### src/rtl/move_detector.sv
// Turns debounced board occupancy scans into chess move events (plain moves and captures)
// and presents them over a valid/ready handshake.
module move_detector #(
  parameter int STABLE_SCANS = 4
) (
  input  logic        clk,
  input  logic        reset,
  input  logic [63:0] layout,
  input  logic        layout_valid,
  input  logic        move_ready,
  output logic        move_valid,
  output logic [5:0]  move_from,
  output logic [5:0]  move_to,
  output logic        move_capture,
  output logic [63:0] board,
  output logic        error
);

  // state | meaning
  // INIT  | waiting for the first stable layout to load as the board
  // IDLE  | board matches pieces at rest
  // LIFT1 | one piece lifted (square fa)
  // LIFT2 | two pieces lifted (fa first, then fb)
  // EMIT  | move presented, waiting for move_ready
  typedef enum logic [2:0] {INIT, IDLE, LIFT1, LIFT2, EMIT} state_t;

  localparam int CW = $clog2(STABLE_SCANS + 1);
  localparam logic [CW-1:0] SAT = CW'(STABLE_SCANS);
  localparam logic [CW-1:0] ONE = CW'(1);

  logic [63:0] cand, stable;
  logic [CW-1:0] cnt, cnt_nxt;
  logic stable_new, fire, clear_new;

  state_t state, state_n;
  logic [63:0] board_n;
  logic [5:0] fa, fb, fa_n, fb_n, from_n, to_n;
  logic cap_n, err_n;

  logic [63:0] rem, add;
  logic one_rem, one_add;
  logic [5:0] idx;

  function automatic logic [5:0] low_idx(input logic [63:0] v);
    logic [5:0] r;
    r = '0;
    for (int i = 63; i >= 0; i--) begin
      if (v[i]) r = 6'(i);
    end
    return r;
  endfunction

  // A layout differing from the candidate restarts the count, so with
  // STABLE_SCANS=1 each changed layout fires on its first scan.
  always_comb begin
    cnt_nxt = cnt;
    fire = 1'b0;
    if (layout_valid) begin
      if (layout != cand) cnt_nxt = ONE;
      else if (cnt != SAT) cnt_nxt = cnt + ONE;
      fire = (cnt_nxt == SAT) && ((layout != cand) || (cnt != SAT));
    end
  end

  always_ff @(posedge clk) begin
    if (reset) begin
      cand <= '0;
      cnt <= '0;
      stable <= '0;
      stable_new <= 1'b0;
    end else begin
      if (layout_valid) begin
        cand <= layout;
        cnt <= cnt_nxt;
      end
      if (fire) begin
        stable <= layout;
        stable_new <= 1'b1;
      end else if (clear_new) begin
        stable_new <= 1'b0;
      end
    end
  end

  assign rem = board & ~stable;
  assign add = stable & ~board;
  assign one_rem = (rem != '0) && ((rem & (rem - 64'd1)) == '0) && (add == '0);
  assign one_add = (add != '0) && ((add & (add - 64'd1)) == '0) && (rem == '0);
  assign idx = one_rem ? low_idx(rem) : low_idx(add);

  always_comb begin
    state_n = state;
    board_n = board;
    fa_n = fa;
    fb_n = fb;
    from_n = move_from;
    to_n = move_to;
    cap_n = move_capture;
    err_n = 1'b0;
    clear_new = 1'b0;
    case (state)
      INIT: begin
        if (stable_new) begin
          clear_new = 1'b1;
          board_n = stable;
          state_n = IDLE;
        end
      end
      IDLE: begin
        if (stable_new) begin
          clear_new = 1'b1;
          if (stable != board) begin
            board_n = stable;
            if (one_rem) begin
              fa_n = idx;
              state_n = LIFT1;
            end else begin
              err_n = 1'b1;
            end
          end
        end
      end
      LIFT1: begin
        if (stable_new) begin
          clear_new = 1'b1;
          if (stable != board) begin
            board_n = stable;
            if (one_add && idx == fa) begin
              state_n = IDLE;
            end else if (one_add) begin
              from_n = fa;
              to_n = idx;
              cap_n = 1'b0;
              state_n = EMIT;
            end else if (one_rem) begin
              fb_n = idx;
              state_n = LIFT2;
            end else begin
              err_n = 1'b1;
              state_n = IDLE;
            end
          end
        end
      end
      LIFT2: begin
        if (stable_new) begin
          clear_new = 1'b1;
          if (stable != board) begin
            board_n = stable;
            state_n = EMIT;
            cap_n = 1'b1;
            if (one_add && idx == fa) begin
              from_n = fb;
              to_n = fa;
            end else if (one_add && idx == fb) begin
              from_n = fa;
              to_n = fb;
            end else begin
              cap_n = move_capture;
              err_n = 1'b1;
              state_n = IDLE;
            end
          end
        end
      end
      EMIT: begin
        if (move_ready) state_n = IDLE;
      end
      default: state_n = INIT;
    endcase
  end

  always_ff @(posedge clk) begin
    if (reset) begin
      state <= INIT;
      board <= '0;
      fa <= '0;
      fb <= '0;
      move_from <= '0;
      move_to <= '0;
      move_capture <= 1'b0;
      error <= 1'b0;
    end else begin
      state <= state_n;
      board <= board_n;
      fa <= fa_n;
      fb <= fb_n;
      move_from <= from_n;
      move_to <= to_n;
      move_capture <= cap_n;
      error <= err_n;
    end
  end

  assign move_valid = (state == EMIT);

endmodule

### config.mk
export PLATFORM = ihp-sg13g2
export DESIGN_NAME = move_detector
export DESIGN_NICKNAME = d
export VERILOG_FILES = /design/src/rtl/move_detector.sv
export SDC_FILE = /design/constraint.sdc
export NUM_CORES = 1
export LEC_CHECK = 0
export ABC_AREA = 1
export BUFFER_PORTS_ARGS = -buffer_cell sg13g2_buf_2
export CAP_MARGIN = 20
export CORE_ASPECT_RATIO = 0.6
export CORE_UTILIZATION = 51
export CTS_CLUSTER_SIZE = 8
export DETAILED_ROUTE_END_ITERATION = 16
export PLACE_DENSITY_LB_ADDON = 0.12
export SYNTH_ARGS = -nofsm -noshare
export SYNTH_HDL_FRONTEND = slang
export SYNTH_SLANG_ARGS = --single-unit
export TNS_END_PERCENT = 100
### constraint.sdc
create_clock -name clk -period 4.2 [get_ports clk]
set_clock_uncertainty 0.2 [all_clocks]
set_input_delay 0.21 -clock clk [delete_from_list [all_inputs] [get_ports clk]]
set_output_delay 0.21 -clock clk [all_outputs]
set_load 0.03 [all_outputs]
## Word-level counts from Yosys, hierarchy flattened

Cells that the tools add are included.
Widths: inputs -> output; s select.

| operators by class | value |
|---|---|
| $add $sub $neg | 3 |
| eq/ne operators | 24 |
| multiplexer cells | 195 |
| bitwise logic cells | 8 |
| reductions and logical operators | 25 |

Operator list:

| kind | number |
|---|---|
| $mux 6 | 145 |
| $and 64x64->64 | 4 |
| $logic_not 64->1 | 4 |
| $mux 64 | 3 |
| $ne 64x64->1 | 2 |
| $not 64->64 | 2 |
| $pmux 64 s2 | 1 |
| $reduce_bool 64->1 | 2 |
| $sub 64x1->64 const B | 2 |
| $mux 3 | 16 |
| $mux 1 | 24 |
| $pmux 6 s2 | 2 |
| $ne 2x2->1 const B | 11 |
| $pmux 3 s5 | 1 |
| $eq 6x6->1 | 2 |
| $reduce_and 9->1 | 1 |
| $reduce_and 4->1 | 2 |
| $reduce_and 8->1 | 1 |
| $logic_and 1x1->1 | 7 |
| $eq 3x2->1 const B | 2 |
| $eq 3x3->1 const B | 2 |
| $ne 3x3->1 const B | 2 |
| $reduce_and 6->1 | 1 |
| $reduce_bool 2->1 | 3 |
| 11 further kinds | 13 |

| storage, ports and cells | value |
|---|---|
| flip-flop bits (word level) | 225 |
| bits of input ports | 68 |
| output and inout port bits | 79 |
| logic and storage cells | 267 |

## Logic depth before layout (Yosys ltp)

Gate-level depths: netlist (run 1).

| depth | value |
|---|---|
| word-level depth | 74 |
| depth in mapped cells | 78 |
| gate-level depth less buffers | 75 |

## Worst setup path after synthesis (run 1)

Ideal clock, no wire load.

| timing path | value |
|---|---|
| path type | flip-flop to flip-flop |
| from | reg board[63] |
| to | reg move_from[0] |
| setup time | 0.119 ns |
| arrival time | 3.562 ns |
| required time | 3.881 ns |
| slack | 0.319 ns |
| cell stages (with the launch flop) | 78 |
| path buffers | 3 |
| period minus slack after synthesis | 3.881 ns |
| cells stage by stage | dfrbpq_1 -> inv_16 -> nor2_2 -> nand2_2 -> nand2_2 -> nand2_2 -> nand2_2 -> nand2_2 -> nand2_2 -> nand2_2 -> nand2_2 -> nand2_2 -> nand2_2 -> nand2_2 -> nand2_2 -> nand2_2 -> nand2_2 -> nand2_2 -> [... 42 more ...] -> nand2_2 -> nand2_2 -> nand2_2 -> nand2_2 -> nand2_2 -> nand2_2 -> nand3_1 -> nand2_2 -> nand2_2 -> buf_8 -> nand2_2 -> nand2_2 -> nand3_1 -> buf_8 -> buf_16 -> nand2_2 -> nand2_1 -> nor2b_2 |

| on the way | value |
|---|---|
| longest elaborated chain between the ends | 73 |
| elaborated cells between the ends (all ways) | 161 |
| classes of those cells | 2 x add/sub; 8 x eq/ne; 133 x mux; 5 x bitwise; 13 x reduce/logical |

RTL lines:

| element | RTL line | text |
|---|---|---|
| from (decl) | 15 | `output logic [63:0] board,` |
| from (signal assigned) | 185 | `board <= board_n;` |
| $not 64->64 | 86 | `assign add = stable & ~board;` |
| $and 64x64->64 | 86 |  |
| $mux 6 (64 in series) | 48 | `if (v[i]) r = 6'(i);` |
| $mux 6 | 89 | `assign idx = one_rem ? low_idx(rem) : low_idx(add);` |
| $eq 6x6->1 | 128, 152 |  |
| $logic_and 1x1->1 | 128, 152 |  |
| $mux 6 | 152 | `if (one_add && idx == fa) begin` |
| $mux 6 | 148 | `if (stable != board) begin` |
| $mux 6 | 146 | `if (stable_new) begin` |
| $pmux 6 s2 | 101 | `case (state)` |
| to (signal assigned) | 188 | `move_from <= from_n;` |
| to (decl) | 12 | `output logic [5:0] move_from,` |

Several ways; a longest one is shown, not always the timed one. The select of a mux whose other input is x is not followed.
A chain may end at the register's enable or synchronous reset.

## Worst setup path in the final report (run 1)

| timing path | value |
|---|---|
| from | reg stable[1] |
| to | reg move_capture |

| on the way | value |
|---|---|
| longest elaborated chain between the ends | 14 |
| elaborated cells between the ends (all ways) | 37 |
| classes of those cells | 2 x add/sub; 8 x eq/ne; 9 x mux; 5 x bitwise; 13 x reduce/logical |

RTL lines:

| element | RTL line | text |
|---|---|---|
| from (decl) | 31 | `logic [63:0] cand, stable;` |
| from (signal assigned) | 77 | `stable <= layout;` |
| $not 64->64 | 85 | `assign rem = board & ~stable;` |
| $and 64x64->64 | 85 |  |
| $sub 64x1->64 | 87 | `assign one_rem = (rem != '0) && ((rem & (rem - 64'd1)) == '0) && (add == '0);` |
| $and 64x64->64 | 87 |  |
| $logic_not 64->1 | 87 |  |
| $logic_and 1x1->1 (2 in series) | 87 |  |
| $mux 6 | 89 |  |
| $eq 6x6->1 | 128, 152 |  |
| $logic_and 1x1->1 | 128, 152 |  |
| $mux 1 | 152 |  |
| $mux 1 | 148 |  |
| $mux 1 | 146 |  |
| $pmux 1 s2 | 101 |  |
| to (signal assigned) | 190 | `move_capture <= cap_n;` |
| to (decl) | 14 | `output logic move_capture,` |

Several ways; a longest one is shown, not always the timed one. The select of a mux whose other input is x is not followed.

==> results of run 1 <==
synthesized netlist by cell type (all sizes together) (17+ instances only):
cell type and instances:
nand4 27, dfrbpq 225, nor4 30, nand3 30, inv 399, xor2 35
a22oi 26, o21ai 273, nor2 223, buf 94, nand2b 17, nor3 18
a21oi 277, nor2b 20, nand2 336
cell type report:
class,count,share of cell area
tie cells,225,0.0489
repair buffers,371,0.110
clock inverters,1,0.000163
multi-input cells,1368,0.384
clock buffers,42,0.0570
inverters,399,0.0701
flip-flops and latches,225,0.330
layer usage:
metal,part of all wire,GRT usage,vias to the layer above
Metal5,0.0078,0.00277,-
Metal1,-,-,7726
Metal2,0.43,0.263,6809
Metal3,0.52,0.245,486
Metal4,0.039,0.00281,22
repair_timing:
action,4_1_cts,5_1_grt
hold buffers,67,0
hold endpoints to repair,96,0
setup buffers,0,8
endpoints found under the setup margin,0,16
resized for setup,0,19
path summary, 6_finish.rpt:
| path | from | slack, ps | cells past startpoint | to |
|---|---|---|---|---|
| setup reg to reg | stable[1] | 70 | 41 | move_capture |
| hold / removal | stable[41] | 120 | 2 | board[41] |
| setup / recovery | stable[1] | 70 | 41 | move_capture |
| hold reg to reg | stable[41] | 120 | 2 | board[41] |
flip-flops by register name, indices dropped and copies added (netlist names), 3 cells and up:
name	count
board	64
cand	64
stable	64
fa	6
fb	6
move_from	6
move_to	6
cnt	3
state	3
logic make-up (layout without fill, tap and decap cells):
logic type,after synthesis,after routing,synth area share
muxes,1,1,0.000667
DFF,225,225,0.405
xor gates and xnor gates,50,50,0.0267
AOI/OAI and AO/OA,592,592,0.202
other,1,225,0.000267
and+or+nand+nor,725,725,0.241
buffers and inverters,493,813,0.124
worst min-delay path: cells and delay by family, from the launching register on:
family	cells	cell delay (ps)
compound gates	2	120
flops	1	170
power breakdown:
| group | switching (mW) | internal (mW) |
|---|---|---|
| clock network | 0.711 | 1.46 |
| logic | 0.166 | 0.105 |
| registers | 0.0207 | 2.95 |
| total | 0.898 | 4.51 |
==> impl_metrics.xml, run 1 <==
<?xml version="1.0" encoding="UTF-8"?>
<metrics>
  <group name="timing">
    <metric name="fanout_violations" unit="">0</metric>
    <metric name="worstMarginPinSlew" unit="ps">434</metric>
    <metric name="final-max-slew-violation-count" unit="">0</metric>
    <metric name="maxClockFrequency" unit="GHz">0.242</metric>
    <metric name="setup_viol" unit="">0</metric>
    <metric name="min_period_over_period" unit="">0.984</metric>
    <metric name="tns" unit="ps">0</metric>
    <metric name="rsz0062_at_grt" unit="">true</metric>
    <metric name="final.setup.worst_slack" unit="ps">65.6</metric>
    <metric name="hold_viol" unit="">0</metric>
    <metric name="maxSlewHeadroom" unit="">0.827</metric>
    <metric name="fin_worst_hold_slack" unit="ps">116</metric>
    <metric name="shortest_period_the_worst_path_allows" unit="ps">4130</metric>
  </group>
  <group name="finish">
    <metric name="finish.cell_count_without_fillers" unit="">2631</metric>
    <metric name="multi_input_combinational_cell_area" unit="mm2">0.0128</metric>
    <metric name="antenna_cells" unit="">0</metric>
    <metric name="ff_latch_area" unit="mm2">0.0110</metric>
    <metric name="layout.nets" unit="">2696</metric>
    <metric name="layout.cells.most_common" unit="">inv_1</metric>
    <metric name="mostFrequentLayoutCells" unit="">inv_1, o21ai_1, a21oi_1</metric>
    <metric name="final_cell_area" unit="mm2">0.0334</metric>
    <metric name="area_growth_syn_to_layout" unit="%">22.8</metric>
    <metric name="layout-drive-gt1-share" unit="">0.182</metric>
    <metric name="nFillCells" unit="">2767</metric>
    <metric name="post-route-util" unit="">0.646</metric>
  </group>
  <group name="cts">
    <metric name="cts.root.buffer_cell" unit="">buf_16</metric>
    <metric name="clock_buffers_created_by_tritoncts" unit="">38</metric>
    <metric name="cts_tree" unit="">done</metric>
    <metric name="path_clk_slew" unit="ps">20</metric>
    <metric name="numClockSinks" unit="">225</metric>
    <metric name="clock_tree.htree_level_count" unit="">3</metric>
    <metric name="clk-insertion-delay-late" unit="ps">270</metric>
    <metric name="max-clock-path-buffers" unit="">3</metric>
  </group>
  <group name="worst_setup_path">
    <metric name="timing_worst_setup_path_type" unit="">reg2reg</metric>
    <metric name="worst-endpoint-arrival" unit="ps">4070</metric>
    <metric name="crit_path_start_kind" unit="">register</metric>
    <metric name="cell_with_the_largest_stage_delay_on_the_worst_path" unit="">dfrbpq_1</metric>
    <metric name="path_buf_inv" unit="">12</metric>
    <metric name="critical_path.top_delay_family" unit="">simple AND/OR/NAND/NOR gates</metric>
    <metric name="worst_path_most_repeated_cell" unit="">nor2_2</metric>
    <metric name="max_stage_delay_on_crit_path" unit="ps">220</metric>
    <metric name="timing.critical_path.required" unit="ps">4140</metric>
    <metric name="worstSetupEndpointType" unit="">register</metric>
    <metric name="worstPathMaxFanout" unit="">6</metric>
  </group>
  <group name="place">
    <metric name="placed_cells" unit="">2514</metric>
    <metric name="post-place-ws" unit="ps">82.1</metric>
    <metric name="post_place_instance_area" unit="mm2">0.0303</metric>
    <metric name="buffer_ports.inserted" unit="">146</metric>
    <metric name="place.detailed.hpwl" unit="mm">59.1</metric>
    <metric name="gp_congestion" unit="">0.565</metric>
  </group>
  <group name="grt">
    <metric name="number_of_global_route_vias_before_repair" unit="">15251</metric>
    <metric name="initial_antenna_violation_count" unit="">0</metric>
    <metric name="grt_pass1_wl" unit="mm">105</metric>
    <metric name="grt.total_usage" unit="">0.128</metric>
    <metric name="grt_start_max_net_pins" unit="">9</metric>
    <metric name="global_route.overflow_total" unit="">0</metric>
  </group>
  <group name="floorplan">
    <metric name="dieArea" unit="mm2">0.0713</metric>
    <metric name="tapcells" unit="">0</metric>
    <metric name="starting_density" unit="">0.526</metric>
    <metric name="floorplan.die.height" unit="um">214</metric>
    <metric name="floorplan.core_area" unit="mm2">0.0517</metric>
    <metric name="fp.dieW" unit="um">333</metric>
    <metric name="io_pins" unit="">147</metric>
    <metric name="floorplan.rows" unit="">46</metric>
  </group>
  <group name="routing">
    <metric name="routed_wire_length_per_instance" unit="um">26.8</metric>
    <metric name="dr.first_iter.drc_count" unit="">983</metric>
    <metric name="routedLengthmetal2" unit="mm">30.3</metric>
    <metric name="detail_route.drc_violations" unit="">0</metric>
    <metric name="routed-wl-metal3" unit="mm">36.9</metric>
    <metric name="routed_via_count" unit="">15043</metric>
    <metric name="routed_via_density" unit="">5.72</metric>
    <metric name="postRouteAntennaNets" unit="">0</metric>
    <metric name="metal4_length" unit="mm">2.74</metric>
    <metric name="drtPass1Iterations" unit="">5</metric>
    <metric name="final_routed_wirelength_across_all_metal_layers" unit="mm">70.4</metric>
  </group>
  <group name="flow_run">
    <metric name="maxCapViolCount" unit="">0</metric>
  </group>
  <group name="power">
    <metric name="report.power.total" unit="mW">5.41</metric>
    <metric name="static-leakage-power" unit="nW">1340</metric>
    <metric name="peakVddDrop" unit="V">0.00285</metric>
    <metric name="pwr_cell_area" unit="mW/mm2">162</metric>
  </group>
  <group name="synthesis">
    <metric name="ys_seq_area_frac" unit="">0.405</metric>
    <metric name="synth_cells" unit="">2087</metric>
    <metric name="synthesized_cell_area" unit="mm2">0.0272</metric>
    <metric name="postSynthAreaPerCell" unit="um2">13.0</metric>
    <metric name="synth_top_area_share" unit="">0.405</metric>
    <metric name="synth.area.top_cells" unit="">dfrbpq_1, a21oi_1, o21ai_1, inv_1, nand2_2</metric>
    <metric name="synth-seq-cells" unit="">225</metric>
    <metric name="synth_top_area_cell" unit="">dfrbpq_1</metric>
    <metric name="synth_warnings" unit="">1</metric>
    <metric name="synth_top_flop_cell" unit="">dfrbpq_1</metric>
    <metric name="synth.distinct_cells" unit="">42</metric>
  </group>
  <group name="worst_hold_path">
    <metric name="hold_path_class" unit="">reg2reg</metric>
  </group>
  <group name="status">
    <metric name="outcome" unit="">complete, no violations</metric>
  </group>
</metrics>
Note: power is estimated with default switching activity, not from simulation.
==> run 2, diff against run 1 <==
--- a/config.mk
+++ b/config.mk
@@ -8,8 +8,10 @@
 export ABC_AREA = 1
 export BUFFER_PORTS_ARGS = -buffer_cell sg13g2_buf_2
 export CAP_MARGIN = 20
+export CELL_PAD_IN_SITES_DETAIL_PLACEMENT = 1
+export CELL_PAD_IN_SITES_GLOBAL_PLACEMENT = 1
 export CORE_ASPECT_RATIO = 0.6
-export CORE_UTILIZATION = 51
+export CORE_UTILIZATION = 47
 export CTS_CLUSTER_SIZE = 8
 export DETAILED_ROUTE_END_ITERATION = 16
 export PLACE_DENSITY_LB_ADDON = 0.12
==> run 2 against run 1 <==
  * The run now ends with negative setup slack unresolved
  * Flip-flop and latch count is the same
  * Clock power barely moved
  * Final cell count increased by 0.95%
  * Sequential power about the same
  * Sequential share of layout area down 0.27 points
  * Worst hold slack improved by 0.99 ps
  * Register-to-register slack lost 180 ps
  * Combinational power increased by 7%
  * Largest cell class unchanged
  * Largest power group unchanged
  * Highest routed layer unchanged
==> impl_metrics.xml, run 2 (synthesis gave the netlist of run 1 again) <==
<?xml version="1.0" encoding="UTF-8"?>
<metrics>
  <group name="status">
    <metric name="outcome" unit="">finished with violations</metric>
    <metric name="failing_checks" unit="">negative setup slack</metric>
  </group>
  <group name="cts">
    <metric name="max-clock-path-buffers" unit="">3</metric>
    <metric name="cts.root.buffer_cell" unit="">buf_16</metric>
    <metric name="path_clk_slew" unit="ps">30</metric>
    <metric name="clock_buffers_created_by_tritoncts" unit="">38</metric>
    <metric name="cts_tree" unit="">done</metric>
    <metric name="numClockSinks" unit="">225</metric>
    <metric name="clock_tree.htree_level_count" unit="">3</metric>
    <metric name="clk-insertion-delay-late" unit="ps">270</metric>
  </group>
  <group name="worst_setup_path">
    <metric name="timing_worst_setup_path_type" unit="">reg2reg</metric>
    <metric name="worst_path_most_repeated_cell" unit="">nand3_1</metric>
    <metric name="worstSetupEndpointType" unit="">register</metric>
    <metric name="timing.critical_path.required" unit="ps">4130</metric>
    <metric name="worst-endpoint-arrival" unit="ps">4240</metric>
    <metric name="max_stage_delay_on_crit_path" unit="ps">240</metric>
    <metric name="worstPathMaxFanout" unit="">6</metric>
    <metric name="cell_with_the_largest_stage_delay_on_the_worst_path" unit="">dfrbpq_1</metric>
    <metric name="crit_path_start_kind" unit="">register</metric>
  </group>
  <group name="grt">
    <metric name="grt_start_max_net_pins" unit="">9</metric>
    <metric name="grt.total_usage" unit="">0.138</metric>
    <metric name="grt_pass1_wl" unit="mm">120</metric>
    <metric name="initial_antenna_violation_count" unit="">0</metric>
    <metric name="number_of_global_route_vias_before_repair" unit="">16341</metric>
    <metric name="global_route.overflow_total" unit="">0</metric>
  </group>
  <group name="timing">
    <metric name="fanout_violations" unit="">0</metric>
    <metric name="final-max-slew-violation-count" unit="">0</metric>
    <metric name="hold_viol" unit="">0</metric>
    <metric name="shortest_period_the_worst_path_allows" unit="ps">4310</metric>
    <metric name="min_period_over_period" unit="">1.03</metric>
    <metric name="maxSlewHeadroom" unit="">0.643</metric>
    <metric name="maxClockFrequency" unit="GHz">0.232</metric>
    <metric name="final.setup.worst_slack" unit="ps">-113</metric>
    <metric name="worstMarginPinSlew" unit="ps">896</metric>
    <metric name="rsz0062_at_grt" unit="">true</metric>
    <metric name="setup_viol" unit="">14</metric>
  </group>
  <group name="place">
    <metric name="place.detailed.hpwl" unit="mm">66.4</metric>
    <metric name="buffer_ports.inserted" unit="">146</metric>
    <metric name="gp_congestion" unit="">0.579</metric>
    <metric name="placed_cells" unit="">2533</metric>
  </group>
  <group name="power">
    <metric name="power_frac_comb" unit="">0.053</metric>
    <metric name="p_sw_frac" unit="">0.171</metric>
    <metric name="pwr_cell_area" unit="mW/mm2">162</metric>
    <metric name="power.share.clock" unit="">0.401</metric>
    <metric name="power.net_switching" unit="mW">0.934</metric>
    <metric name="p_int" unit="mW">4.51</metric>
    <metric name="peakVddDrop" unit="V">0.00477</metric>
    <metric name="static-leakage-power" unit="nW">1320</metric>
    <metric name="pwr-share-seq" unit="">0.546</metric>
  </group>
  <group name="finish">
    <metric name="layout-drive-gt1-share" unit="">0.185</metric>
    <metric name="post-route-util" unit="">0.599</metric>
    <metric name="largestRegisters" unit="">board: 64 flops, cand: 64 flops, stable: 64 flops</metric>
    <metric name="mostFrequentLayoutCells" unit="">inv_1, o21ai_1, a21oi_1</metric>
    <metric name="antenna_cells" unit="">0</metric>
    <metric name="finish.cell_count_without_fillers" unit="">2656</metric>
    <metric name="layout.nets" unit="">2721</metric>
    <metric name="area_growth_syn_to_layout" unit="%">23.8</metric>
    <metric name="layout.cells.most_common" unit="">inv_1</metric>
  </group>
  <group name="routing">
    <metric name="routed_via_density" unit="">5.83</metric>
    <metric name="postRouteAntennaNets" unit="">0</metric>
    <metric name="dr.first_iter.drc_count" unit="">869</metric>
    <metric name="routed_via_count" unit="">15496</metric>
    <metric name="routed_wire_length_per_instance" unit="um">30.7</metric>
    <metric name="final_routed_wirelength_across_all_metal_layers" unit="mm">81.6</metric>
    <metric name="detail_route.drc_violations" unit="">0</metric>
    <metric name="drtPass1Iterations" unit="">5</metric>
  </group>
  <group name="floorplan">
    <metric name="floorplan.die.height" unit="um">221</metric>
    <metric name="starting_density" unit="">0.484</metric>
    <metric name="tapcells" unit="">0</metric>
    <metric name="io_pins" unit="">147</metric>
    <metric name="floorplan.rows" unit="">48</metric>
    <metric name="dieArea" unit="mm2">0.0765</metric>
    <metric name="floorplan.core_area" unit="mm2">0.0563</metric>
    <metric name="fp.dieW" unit="um">346</metric>
  </group>
  <group name="worst_hold_path">
    <metric name="hold_path_class" unit="">reg2reg</metric>
  </group>
  <group name="flow_run">
    <metric name="maxCapViolCount" unit="">0</metric>
  </group>
</metrics>
-- run 2: changes by cell type in the layout (fill, tap and decap cells not counted), sizes merged --
cell | before | now
buf | 346 | 371
-- run 2: worst max-delay path: cells and delay by family (launching register included) --
kind | cells | cell delay (ps)
compound gates | 1 | 120
flops | 1 | 240
buf+inv | 10 | 830
xor+xnor | 1 | 140
simple gates | 25 | 2650
-- run 2: per-layer routing --
| layer | track usage | routed length (um) | share of wire |
|---|---|---|---|
| Metal2 | 0.301 | 37600 | 0.46 |
| Metal3 | 0.251 | 41000 | 0.50 |
| Metal4 | 0.00380 | 2910 | 0.036 |
| Metal5 | 0 | 125 | 0.0015 |
-- run 2: metrics by stage --
stage          hold slack [ps]  power, mW  TNS [ps]  cell area (um2)  setup WS [ps]
6_report                   117       5.45     -1310            33700           -113
5_1_grt                    130       5.55     -5860            33700           -406
4_1_cts                    113       5.42   -0.0542            33500        -0.0542
3_5_place_dp               104       3.23      -820            30500          -98.1
3_3_place_gp               105       3.22         0            30500           47.6
2_1_floorplan             88.0       3.12         0            28800            319
-- run 2: path summary, 6_finish.rpt --
check             startpoint            to  slack, ps  depth (start not counted)
hold reg to reg    board[12]     board[12]        120                          2
setup reg to reg   stable[1]  move_capture       -110                         37
setup / recovery   stable[1]  move_capture       -110                         37
hold / removal     board[12]     board[12]        120                          2
-- run 2: layout make-up --
class / instances / area, um2
tie: 225 / 1630
fill: 4113 / 22600
clock inverter: 1 / 5.44
sequential: 225 / 11000
timing repair buffer: 396 / 3910
inverter: 399 / 2340
multi-input combinational: 1368 / 12900
clock buffer: 42 / 1910
-- run 2: power groups by stage --
stage               logic [mW]  clock network (mW)  registers (mW)
floorplan                0.131                   0            2.99
detailed placement       0.233                   0            2.99
finish                   0.289                2.19            2.97
global placement         0.224                   0            2.99
global route             0.318                2.26            2.97
CTS                      0.274                2.18            2.97
-- run 2: repair_timing --
item,CTS,global route
gates resized for setup,7,20
endpoints found under the hold margin,82,0
hold buffers,67,0
setup buffers,5,9
endpoints found under the setup margin,14,16
pin swaps,7,6
==> run 3, diff against run 2 <==
--- a/config.mk
+++ b/config.mk
@@ -5,13 +5,12 @@
 export SDC_FILE = /design/constraint.sdc
 export NUM_CORES = 1
 export LEC_CHECK = 0
-export ABC_AREA = 1
 export BUFFER_PORTS_ARGS = -buffer_cell sg13g2_buf_2
 export CAP_MARGIN = 20
 export CELL_PAD_IN_SITES_DETAIL_PLACEMENT = 1
 export CELL_PAD_IN_SITES_GLOBAL_PLACEMENT = 1
 export CORE_ASPECT_RATIO = 0.6
-export CORE_UTILIZATION = 47
+export CORE_UTILIZATION = 48
 export CTS_CLUSTER_SIZE = 8
 export DETAILED_ROUTE_END_ITERATION = 16
 export PLACE_DENSITY_LB_ADDON = 0.12
==> run 3 against run 2 <==
  * The flow now finishes without violations
  * Register-to-register slack better by 400 ps
  * Combinational power is 13% lower
  * Die area is 6.1% higher
  * Sequential power hardly changed
  * Synthesized cell count is 2.3% higher
  * Routed wire length is 8.7% higher
  * Clock-buffer cell count stayed put
  * Utilization is 4.0 points lower
  * Critical endpoint is now move_from[3]
  * Largest power group unchanged
==> impl_metrics.xml, run 3 <==
<?xml version="1.0" encoding="UTF-8"?>
<metrics>
  <group name="status">
    <metric name="outcome" unit="">complete, no violations</metric>
  </group>
  <group name="finish">
    <metric name="largestRegisters" unit="">board: 64 flops, cand: 64 flops, stable: 64 flops</metric>
    <metric name="area_growth_syn_to_layout" unit="%">13.9</metric>
    <metric name="layout-drive-gt1-share" unit="">0.0841</metric>
    <metric name="layout.cells.most_common" unit="">nand2_1</metric>
    <metric name="antenna_cells" unit="">0</metric>
    <metric name="layout.nets" unit="">2525</metric>
    <metric name="mostFrequentLayoutCells" unit="">nand2_1, dfrbpq_1, tiehi</metric>
  </group>
  <group name="floorplan">
    <metric name="tapcells" unit="">0</metric>
    <metric name="dieArea" unit="mm2">0.0812</metric>
    <metric name="fp.dieW" unit="um">356</metric>
    <metric name="floorplan.rows" unit="">50</metric>
    <metric name="floorplan.die.height" unit="um">228</metric>
    <metric name="io_pins" unit="">147</metric>
    <metric name="starting_density" unit="">0.491</metric>
    <metric name="floorplan.core_area" unit="mm2">0.0606</metric>
  </group>
  <group name="synthesis">
    <metric name="synth.area.top_cells" unit="">dfrbpq_1, nand2_1, a21oi_1, mux2_1, nand2b_1</metric>
    <metric name="synth_top_area_share" unit="">0.371</metric>
    <metric name="synth_cells" unit="">2134</metric>
    <metric name="synth_warnings" unit="">1</metric>
    <metric name="synthesized_cell_area" unit="mm2">0.0297</metric>
    <metric name="synth_top_cells_by_count" unit="">nand2_1, dfrbpq_1, a21oi_1</metric>
    <metric name="synth_top_area_cell" unit="">dfrbpq_1</metric>
    <metric name="ys_seq_area_frac" unit="">0.371</metric>
    <metric name="postSynthAreaPerCell" unit="um2">13.9</metric>
    <metric name="synth-seq-cells" unit="">225</metric>
    <metric name="synth.distinct_cells" unit="">35</metric>
    <metric name="synth_top_flop_cell" unit="">dfrbpq_1</metric>
    <metric name="synth.most_common_cell" unit="">nand2_1</metric>
  </group>
  <group name="timing">
    <metric name="tns" unit="ps">0</metric>
    <metric name="worstMarginPinSlew" unit="ps">614</metric>
    <metric name="hold_viol" unit="">0</metric>
    <metric name="final-max-slew-violation-count" unit="">0</metric>
    <metric name="maxClockFrequency" unit="GHz">0.255</metric>
    <metric name="min_period_over_period" unit="">0.932</metric>
    <metric name="maxSlewHeadroom" unit="">0.755</metric>
    <metric name="fanout_violations" unit="">0</metric>
    <metric name="setup_viol" unit="">0</metric>
    <metric name="shortest_period_the_worst_path_allows" unit="ps">3920</metric>
    <metric name="rsz0062_at_grt" unit="">false</metric>
  </group>
  <group name="worst_setup_path">
    <metric name="critical_path.top_delay_family" unit="">simple AND/OR/NAND/NOR gates</metric>
    <metric name="worst_r2r_path_cells" unit="">15</metric>
    <metric name="cell_with_the_largest_stage_delay_on_the_worst_path" unit="">nor4_1</metric>
    <metric name="max_stage_delay_on_crit_path" unit="ps">420</metric>
    <metric name="worstSetupEndpointType" unit="">register</metric>
    <metric name="path_buf_inv" unit="">2</metric>
    <metric name="worst-endpoint-arrival" unit="ps">3860</metric>
    <metric name="timing.critical_path.required" unit="ps">4150</metric>
    <metric name="worst_path_most_repeated_cell" unit="">nor4_1</metric>
    <metric name="worstPathMaxFanout" unit="">8</metric>
    <metric name="rr_startpoint" unit="">board[16]</metric>
    <metric name="timing.rr.end" unit="">move_from[3]</metric>
    <metric name="crit_path_start_kind" unit="">register</metric>
    <metric name="critPathCapture" unit="">move_from[3]</metric>
    <metric name="critical_path.cell_chain" unit="">nand2b_1, nand4_1, nor4_1, buf_1, nand3_1, o21ai_1, nand4_1, nor4_1, nand3_1, or4_1, nor4_1, nor4_2, nor2_2, buf_1, mux2_1</metric>
    <metric name="critical_path_depth" unit="">15</metric>
    <metric name="timing_worst_setup_path_type" unit="">reg2reg</metric>
    <metric name="r2r_slack" unit="ps">280</metric>
    <metric name="worst_setup_path_startpoint" unit="">board[16]</metric>
  </group>
  <group name="routing">
    <metric name="routed_via_count" unit="">15917</metric>
    <metric name="routed_wire_length_per_instance" unit="um">36.1</metric>
    <metric name="dr.first_iter.drc_count" unit="">1140</metric>
    <metric name="drtPass1Iterations" unit="">5</metric>
    <metric name="postRouteAntennaNets" unit="">0</metric>
    <metric name="routed_via_density" unit="">6.47</metric>
    <metric name="detail_route.drc_violations" unit="">0</metric>
    <metric name="final_routed_wirelength_across_all_metal_layers" unit="mm">88.7</metric>
  </group>
  <group name="cts">
    <metric name="clock_tree.htree_level_count" unit="">3</metric>
    <metric name="number_of_resized_instances_in_the_post_cts_repair_step" unit="">0</metric>
    <metric name="clk-insertion-delay-late" unit="ps">270</metric>
    <metric name="cts.root.buffer_cell" unit="">buf_16</metric>
    <metric name="path_clk_slew" unit="ps">30</metric>
    <metric name="numClockSinks" unit="">225</metric>
    <metric name="clock_buffers_created_by_tritoncts" unit="">38</metric>
    <metric name="max-clock-path-buffers" unit="">3</metric>
    <metric name="cts_tree" unit="">done</metric>
    <metric name="cts_setup_buffers" unit="">0</metric>
  </group>
  <group name="flow_run">
    <metric name="maxCapViolCount" unit="">0</metric>
  </group>
  <group name="grt">
    <metric name="number_of_global_route_vias_before_repair" unit="">16665</metric>
    <metric name="grt.total_usage" unit="">0.141</metric>
    <metric name="initial_antenna_violation_count" unit="">0</metric>
    <metric name="global_route.overflow_total" unit="">0</metric>
    <metric name="grt_start_max_net_pins" unit="">9</metric>
    <metric name="grt_pass1_wl" unit="mm">130</metric>
  </group>
  <group name="worst_hold_path">
    <metric name="holdCritStartpoint" unit="">layout_valid</metric>
    <metric name="whs_path_depth" unit="">3</metric>
    <metric name="hold_path_class" unit="">in2reg</metric>
  </group>
  <group name="power">
    <metric name="report.power.total" unit="mW">5.38</metric>
    <metric name="static-leakage-power" unit="nW">1620</metric>
    <metric name="pwr_cell_area" unit="mW/mm2">159</metric>
    <metric name="peakVddDrop" unit="V">0.00896</metric>
  </group>
  <group name="place">
    <metric name="gp_congestion" unit="">0.574</metric>
    <metric name="place.detailed.hpwl" unit="mm">72.7</metric>
    <metric name="buffer_ports.inserted" unit="">146</metric>
  </group>
</metrics>
run 3: changes by cell type after synthesis, moves of 67 or more:
cell      change
and2_1       +73
nor2_1       -92
inv_1       -339
nand2_1     +114
buf_2        +91
buf_1        +67
nand2_2     -165
nand2b_1    +160
nor2b_1     +138
o21ai_1     -172
a21oi_1      -68
mux2_1       +88
run 3: worst min-delay path by stage:
stage	slack (ps)	to
after floorplan	90	fa[1]
after global placement	100	cand[54]
after detailed placement	110	cand[56]
after CTS	20	cand[31]
after global routing	40	cand[31]
final	60	cand[31]
run 3: metal layers:
metal,GRT usage,up-vias,wire [um]
Metal5,0.00484,-,1280
Metal3,0.263,542,45500
Metal2,0.294,7531,38900
Metal4,0.00249,70,3060
Metal1,-,7774,-
run 3: kinds of logic (layout without fill, tap and decap cells):
| logic type | count (synthesis) | after routing | synth area share |
|---|---|---|---|
| other | 1 | 225 | 0.000244 |
| buffers and inverters | 311 | 413 | 0.0981 |
| AO/OA/AOI/OAI | 384 | 384 | 0.126 |
| XOR/XNOR | 66 | 66 | 0.0322 |
| AND/OR/NAND/NOR | 1058 | 1058 | 0.319 |
| multiplexers | 89 | 89 | 0.0543 |
| flip-flops | 225 | 225 | 0.371 |
run 3: area by class of cell:
type                       count  area [um2]
multi-input combinational   1597       15800
sequential                   225       11000
clock inverter                 1        5.44
clock buffer                  42        1910
timing repair buffer         343        3370
fill                        4228       26700
tie                          225        1630
inverter                      27         147
run 3: worst min-delay path: cells and delay by family:
family / cells / cell delay [ps]
AO/OA/AOI/OAI: 1 / 60
AND/OR/NAND/NOR: 1 / 100
buffers and inverters: 1 / 120
run 3: what timing repair did:
item	CTS	global route
endpoints found under the setup margin	0	0
hold buffers	66	0
hold endpoints to repair	89	0
run 3: report_power, final:
group | internal, mW | switching, mW
Sequential | 2.94 | 0.0150
Clock | 1.46 | 0.719
Combinational | 0.102 | 0.148
run 3: through the flow:
step	util	std cells	setup WS (ps)	hold WS, ps	cell area, um2
2_1_floorplan	-	2358	1120	90.5	31400
3_3_place_gp	0.510	2351	430	102	30900
3_5_place_dp	0.510	2351	429	107	30900
4_1_cts	0.559	2460	445	19.7	33900
5_1_grt	0.559	2460	98.8	38.8	33900
6_report	0.559	2460	285	58.1	33900
